File: src/rtl/seq_chunk_adder.sv
// -----------------------------------------------------------------------------
// seq_chunk_adder
//   Multi-cycle add/subtract unit. A SIZE-bit operation is split into
//   NCHUNK = SIZE/CHUNK slices, and one slice is added per clock. The carry
//   between slices is held in a register, so the combinational carry path is
//   only CHUNK bits long. Operations are requested with a start/done handshake.
//
// Parameters
//   SIZE    operand/result width in bits
//   CHUNK   bits added per cycle (SIZE % CHUNK == 0, 1 <= CHUNK <= SIZE)
//
// Ports
//   clk_i    in   1     clock, rising edge
//   rst_i    in   1     synchronous active-high reset
//   start_i  in   1     operation request, sampled only while idle
//   sub_i    in   1     0: dinx_i + diny_i, 1: dinx_i - diny_i
//   dinx_i   in   SIZE  operand x
//   diny_i   in   SIZE  operand y
//   busy_o   out  1     high while an operation is running or completing
//   done_o   out  1     one-cycle pulse, result outputs valid
//   sum_o    out  SIZE  result (registered, updated only on completion)
//   cout_o   out  1     carry out of the MSB (for subtract, 1 = no borrow)
//   ovf_o    out  1     two's-complement signed overflow
// -----------------------------------------------------------------------------
module seq_chunk_adder #(
  parameter int SIZE  = 16,
  parameter int CHUNK = 4
) (
  input  logic            clk_i,
  input  logic            rst_i,
  input  logic            start_i,
  input  logic            sub_i,
  input  logic [SIZE-1:0] dinx_i,
  input  logic [SIZE-1:0] diny_i,
  output logic            busy_o,
  output logic            done_o,
  output logic [SIZE-1:0] sum_o,
  output logic            cout_o,
  output logic            ovf_o
);

  localparam int NCHUNK = SIZE / CHUNK;
  localparam int IDX_W  = (NCHUNK > 1) ? $clog2(NCHUNK) : 1;
  localparam logic [IDX_W-1:0] LAST_IDX = IDX_W'(NCHUNK - 1);

  typedef enum logic [1:0] {
    ST_IDLE = 2'd0,
    ST_RUN  = 2'd1,
    ST_DONE = 2'd2
  } state_t;

  state_t state, state_nxt;

  logic [SIZE-1:0]  xr;
  logic [SIZE-1:0]  yr;
  logic [SIZE-1:0]  acc;
  logic [SIZE-1:0]  acc_nxt;
  logic             carry;
  logic [IDX_W-1:0] idx;
  logic [CHUNK:0]   chunk_res;
  logic             last_chunk;
  int               chunk_base;

  // One slice of the ripple: CHUNK-bit add with carry in, CHUNK+1 bit result.
  function automatic logic [CHUNK:0] chunk_add(input logic [CHUNK-1:0] a,
                                               input logic [CHUNK-1:0] b,
                                               input logic             cin);
    return {1'b0, a} + {1'b0, b} + {{CHUNK{1'b0}}, cin};
  endfunction

  // Signed overflow: operands of equal sign producing a result of the other sign.
  // yr already holds ~y for subtraction, so this covers both operations.
  function automatic logic signed_ovf(input logic x_msb,
                                      input logic y_msb,
                                      input logic r_msb);
    return (x_msb == y_msb) && (r_msb != x_msb);
  endfunction

  assign last_chunk = (idx == LAST_IDX);
  assign chunk_base = int'(idx) * CHUNK;

  // Slice currently addressed by idx, merged into the accumulator.
  always_comb begin
    chunk_res = chunk_add(xr[chunk_base +: CHUNK], yr[chunk_base +: CHUNK], carry);
    acc_nxt   = acc;
    acc_nxt[chunk_base +: CHUNK] = chunk_res[CHUNK-1:0];
  end

  // State register
  always_ff @(posedge clk_i) begin
    if (rst_i) begin
      state <= ST_IDLE;
    end else begin
      state <= state_nxt;
    end
  end

  // Next-state logic
  always_comb begin
    state_nxt = state;
    unique case (state)
      ST_IDLE: if (start_i)    state_nxt = ST_RUN;
      ST_RUN:  if (last_chunk) state_nxt = ST_DONE;
      ST_DONE:                 state_nxt = ST_IDLE;
      default:                 state_nxt = ST_IDLE;
    endcase
  end

  // Output decode
  always_comb begin
    busy_o = (state != ST_IDLE);
    done_o = (state == ST_DONE);
  end

  // Datapath: operand capture on accept, one slice per RUN cycle, result
  // registers touched only on the edge that finishes the last slice.
  always_ff @(posedge clk_i) begin
    if (rst_i) begin
      xr     <= '0;
      yr     <= '0;
      acc    <= '0;
      carry  <= 1'b0;
      idx    <= '0;
      sum_o  <= '0;
      cout_o <= 1'b0;
      ovf_o  <= 1'b0;
    end else begin
      unique case (state)
        ST_IDLE: begin
          if (start_i) begin
            // Subtraction is x + ~y + 1: invert y and seed the carry with 1.
            xr    <= dinx_i;
            yr    <= sub_i ? ~diny_i : diny_i;
            carry <= sub_i;
            idx   <= '0;
            acc   <= '0;
          end
        end
        ST_RUN: begin
          acc   <= acc_nxt;
          carry <= chunk_res[CHUNK];
          idx   <= idx + 1'b1;
          if (last_chunk) begin
            sum_o  <= acc_nxt;
            cout_o <= chunk_res[CHUNK];
            ovf_o  <= signed_ovf(xr[SIZE-1], yr[SIZE-1], acc_nxt[SIZE-1]);
          end
        end
        default: begin
        end
      endcase
    end
  end

endmodule

File: config.mk
export PLATFORM = asap7
export DESIGN_NAME = seq_chunk_adder
export DESIGN_NICKNAME = d
export VERILOG_FILES = /design/src/rtl/seq_chunk_adder.sv
export SDC_FILE = /design/constraint.sdc
export NUM_CORES = 1
export LEC_CHECK = 0
export BUFFER_PORTS_ARGS = -buffer_cell BUFx4_ASAP7_75t_R
export CELL_PAD_IN_SITES_DETAIL_PLACEMENT = 1
export CELL_PAD_IN_SITES_GLOBAL_PLACEMENT = 2
export CORE_MARGIN = 3
export CORE_UTILIZATION = 30
export CORNER = TC
export CTS_CLUSTER_DIAMETER = 30
export DETAILED_ROUTE_END_ITERATION = 8
export PLACE_DENSITY_LB_ADDON = 0.1
export SLEW_MARGIN = 30
export SYNTH_ARGS = -nofsm -noshare
export SYNTH_HDL_FRONTEND = slang
export SYNTH_SLANG_ARGS = --single-unit
File: constraint.sdc
# times in ps, capacitances in fF
create_clock -name clk_i -period 750 [get_ports clk_i]
set_input_delay 150 -clock clk_i [delete_from_list [all_inputs] [get_ports clk_i]]
set_output_delay 150 -clock clk_i [all_outputs]
set_load 1 [all_outputs]
==> results.md <==
- Post-Synthesis Cells: between 300 and 400
- Hold WC Path Type: flop to flop
- Fraction of layout cells with a size suffix above 1: between 40 and 50%
- Worst skew pair latency: between 60 and 70 ps
- Post-DRT Antenna Nets: 0
- Synth top area cells: DFFHQNx1 39%, OA211x2 12%, NAND2x1 11%, XOR2x2 5.0%, OAI22x1 3.2%
- CTS resizes: 0
- DR vias: 3367
- Global-route wire length before repair: approximately 1800 um
- Die height: 19.0 um
- Post-synthesis adder-cell area fraction: 1.20%
- Worst clock skew: a little over 4 ps
- DRT iter0 DRCs: 61
- Gr usage total: ~3.9%
- Highest clock rate: 1.67 GHz
- Clock buffer depth: 2
- Initial Util: 30.9%
- Crit path DAT: approximately 650 ps
- Buffers on Ports: 55
- Compound-Gate Fraction of Synth Area: between 20% and 30%
- RSZ-0062 raised after global routing: false
- Hold_sp: sum_o[9]
- CP Launch Type: flop
- Most common cell in the netlist: DFFHQNx1
- Worst endpoint required time: approximately 800 ps
- Crit path from: idx[0]
- Ant diodes: 0
- Synth top cells by count: 68 x DFFHQNx1, 62 x NAND2x1, 54 x OA211x2, 36 x INVx1, 20 x BUFx2
- Status: finished clean
- Worst slew margin: ~44%
- Vias in the first global route: around 3300
- Final GP Congestion: 0.538
- Final Setup Violations: 0
- Largest area contributor in the netlist: DFFHQNx1
- Io pins: between 50 and 60
- Hold buffers post-CTS: 0
- Period utilisation layout: about four fifths
- Die width: ~19 um
- Post-Route WL: 1130 um
- Clock root buffer: BUFx4
- Cts bufs inserted: 9
- Clock transition time at the flip-flop clock pins of the worst setup and hold paths: roughly 22 ps
- Power Dens Cells: just over 4000 nW/um^2
- Fin. Hold Viols: 0
- TritonCTS clock tree: built
- Asr flop ratio synth: 0%
- Max-slew violations: 0
- Max VDD drop: 0.000829 V
- Largest family of logic cells by synthesized area: compound AO/OA/AOI/OAI gates
- FP Rows: 47
- Post-synthesis simple-gate area fraction: 21.8%
- DR vias/cell: between 6 and 7
- Drc violations: 0
- Setup bufs post-CTS: 0
- Wire per inst: between 2 and 2.5 um
- Core area: roughly 160 sq um
- Area delta synth->final: 17.1%
- Worst Path Max Fanout: 18
- Final #Nets: 466
- Cell Area, Synth: 50.8 sq um
- Max_cap viols: 0
- Post-synth net total: around 420
- Syn avg cell area: roughly 0.13 sq um
- Post-synth top flop: DFFHQNx1
- FF+latch count, synth: approximately 70
- H-tree depth: 3
- Fraction of synthesized cell area in xor and xnor cells: about 5%
- Hpwl dp: 858 um
- CP Capture Type: flop
- Yosys warns: 1
- Top cell type's share of synthesized area: 39.0%
- CP Class: flop to flop
- Setup_tns: 0 ps
- Worst-Margin Slew: 179 ps
- Final Power: around 0.00024 W
- Total grt overflow: 0
- Cell variety after synth: 29
- Largest net degree at the start of global routing: 50
- Sequential element share of the synthesized area: roughly two fifths
- DR pass1 iterations: 3
- Reg2Reg Launch Point: idx[0]
- Count of clock tree sinks: 68
- Tmin final: approximately 600 ps
- Die ar.: ~360 sq um
- Cell leakage power: roughly 55 nW
## final cells by class
class                      instances  area [sq um]
fill                             951           105
inverter                          38          1.72
tap                               94          2.74
clock buffer                      15          1.66
timing repair buffer              64          6.98
multi-input combinational        246          26.6
sequential                        68          19.8
## routing by layer
layer	up-vias	global-route usage [%]	wire, um
M1	1384	-	-
M2	1826	8.05	456
M3	113	6.89	504
M4	44	2.05	95
M5	0	2.08	71
M6	0	0	0
M7	-	0	0
## cell families after synthesis
logic type      count (synthesis)
buf+inv                        70
flops                          68
compound gates                106
fa+ha+maj                       3
xor+xnor                       16
simple gates                  121
## per-stage QoR
step,hold slack [ps],util (%),area (sq um),setup WS [ps],cells
4_1_cts,53.2,35.9,59.0,149,523
5_1_grt,56.1,36.2,59.5,124,525
6_report,52.6,36.2,59.5,151,525
2_1_floorplan,51.4,-,50.8,210,384
3_3_place_gp,53.1,34.5,56.8,152,504
3_5_place_dp,53.2,34.9,57.3,149,508
## state kept, by name, indices dropped and copies added, names as in the netlist
signal and count:
xr 16, cout_o 1, acc 13, state 2, idx 2, yr 16
ovf_o 1, sum_o 16, carry 1
## critical path, stage by stage (launching register included)
cell and delay, ps:
DFFHQNx1 116, INVx4 41, OA211x2 52, AO21x1 29
FAx1 41, OA21x2 32, OAI22x1 14, FAx1 135
AO21x1 58, NOR2x1 12, AO221x1 27, OA211x2 26
## power by group
| group | switching (W) | internal, W | total, W |
|---|---|---|---|
| clock | 0.0000373 | 0.0000380 | 0.0000753 |
| combinational | 0.0000231 | 0.0000233 | 0.0000464 |
| sequential | 0.00000515 | 0.000114 | 0.000119 |
## worst paths after layout
kind / to / slack (ps) / cells after the start
worst max-delay path: ovf_o / 151 / 11
worst min-delay path: sum_o[9] / 53 / 1
worst max register to register: ovf_o / 151 / 11
worst min register to register: sum_o[9] / 53 / 1
## placed cells by master, fill, tap and decap left out, types with 10 or more instances in the layout
| master | n |
|---|---|
| INVx1 | 36 |
| OAI22x1 | 11 |
| AND2x2 | 17 |
| DFFHQNx1 | 68 |
| AO21x1 | 11 |
| NAND2x1 | 62 |
| XOR2x2 | 16 |
| BUFx4 | 64 |
| OR3x1 | 10 |
| OA21x2 | 11 |
| OA211x2 | 54 |
Note: power is estimated with default switching activity, not from simulation.
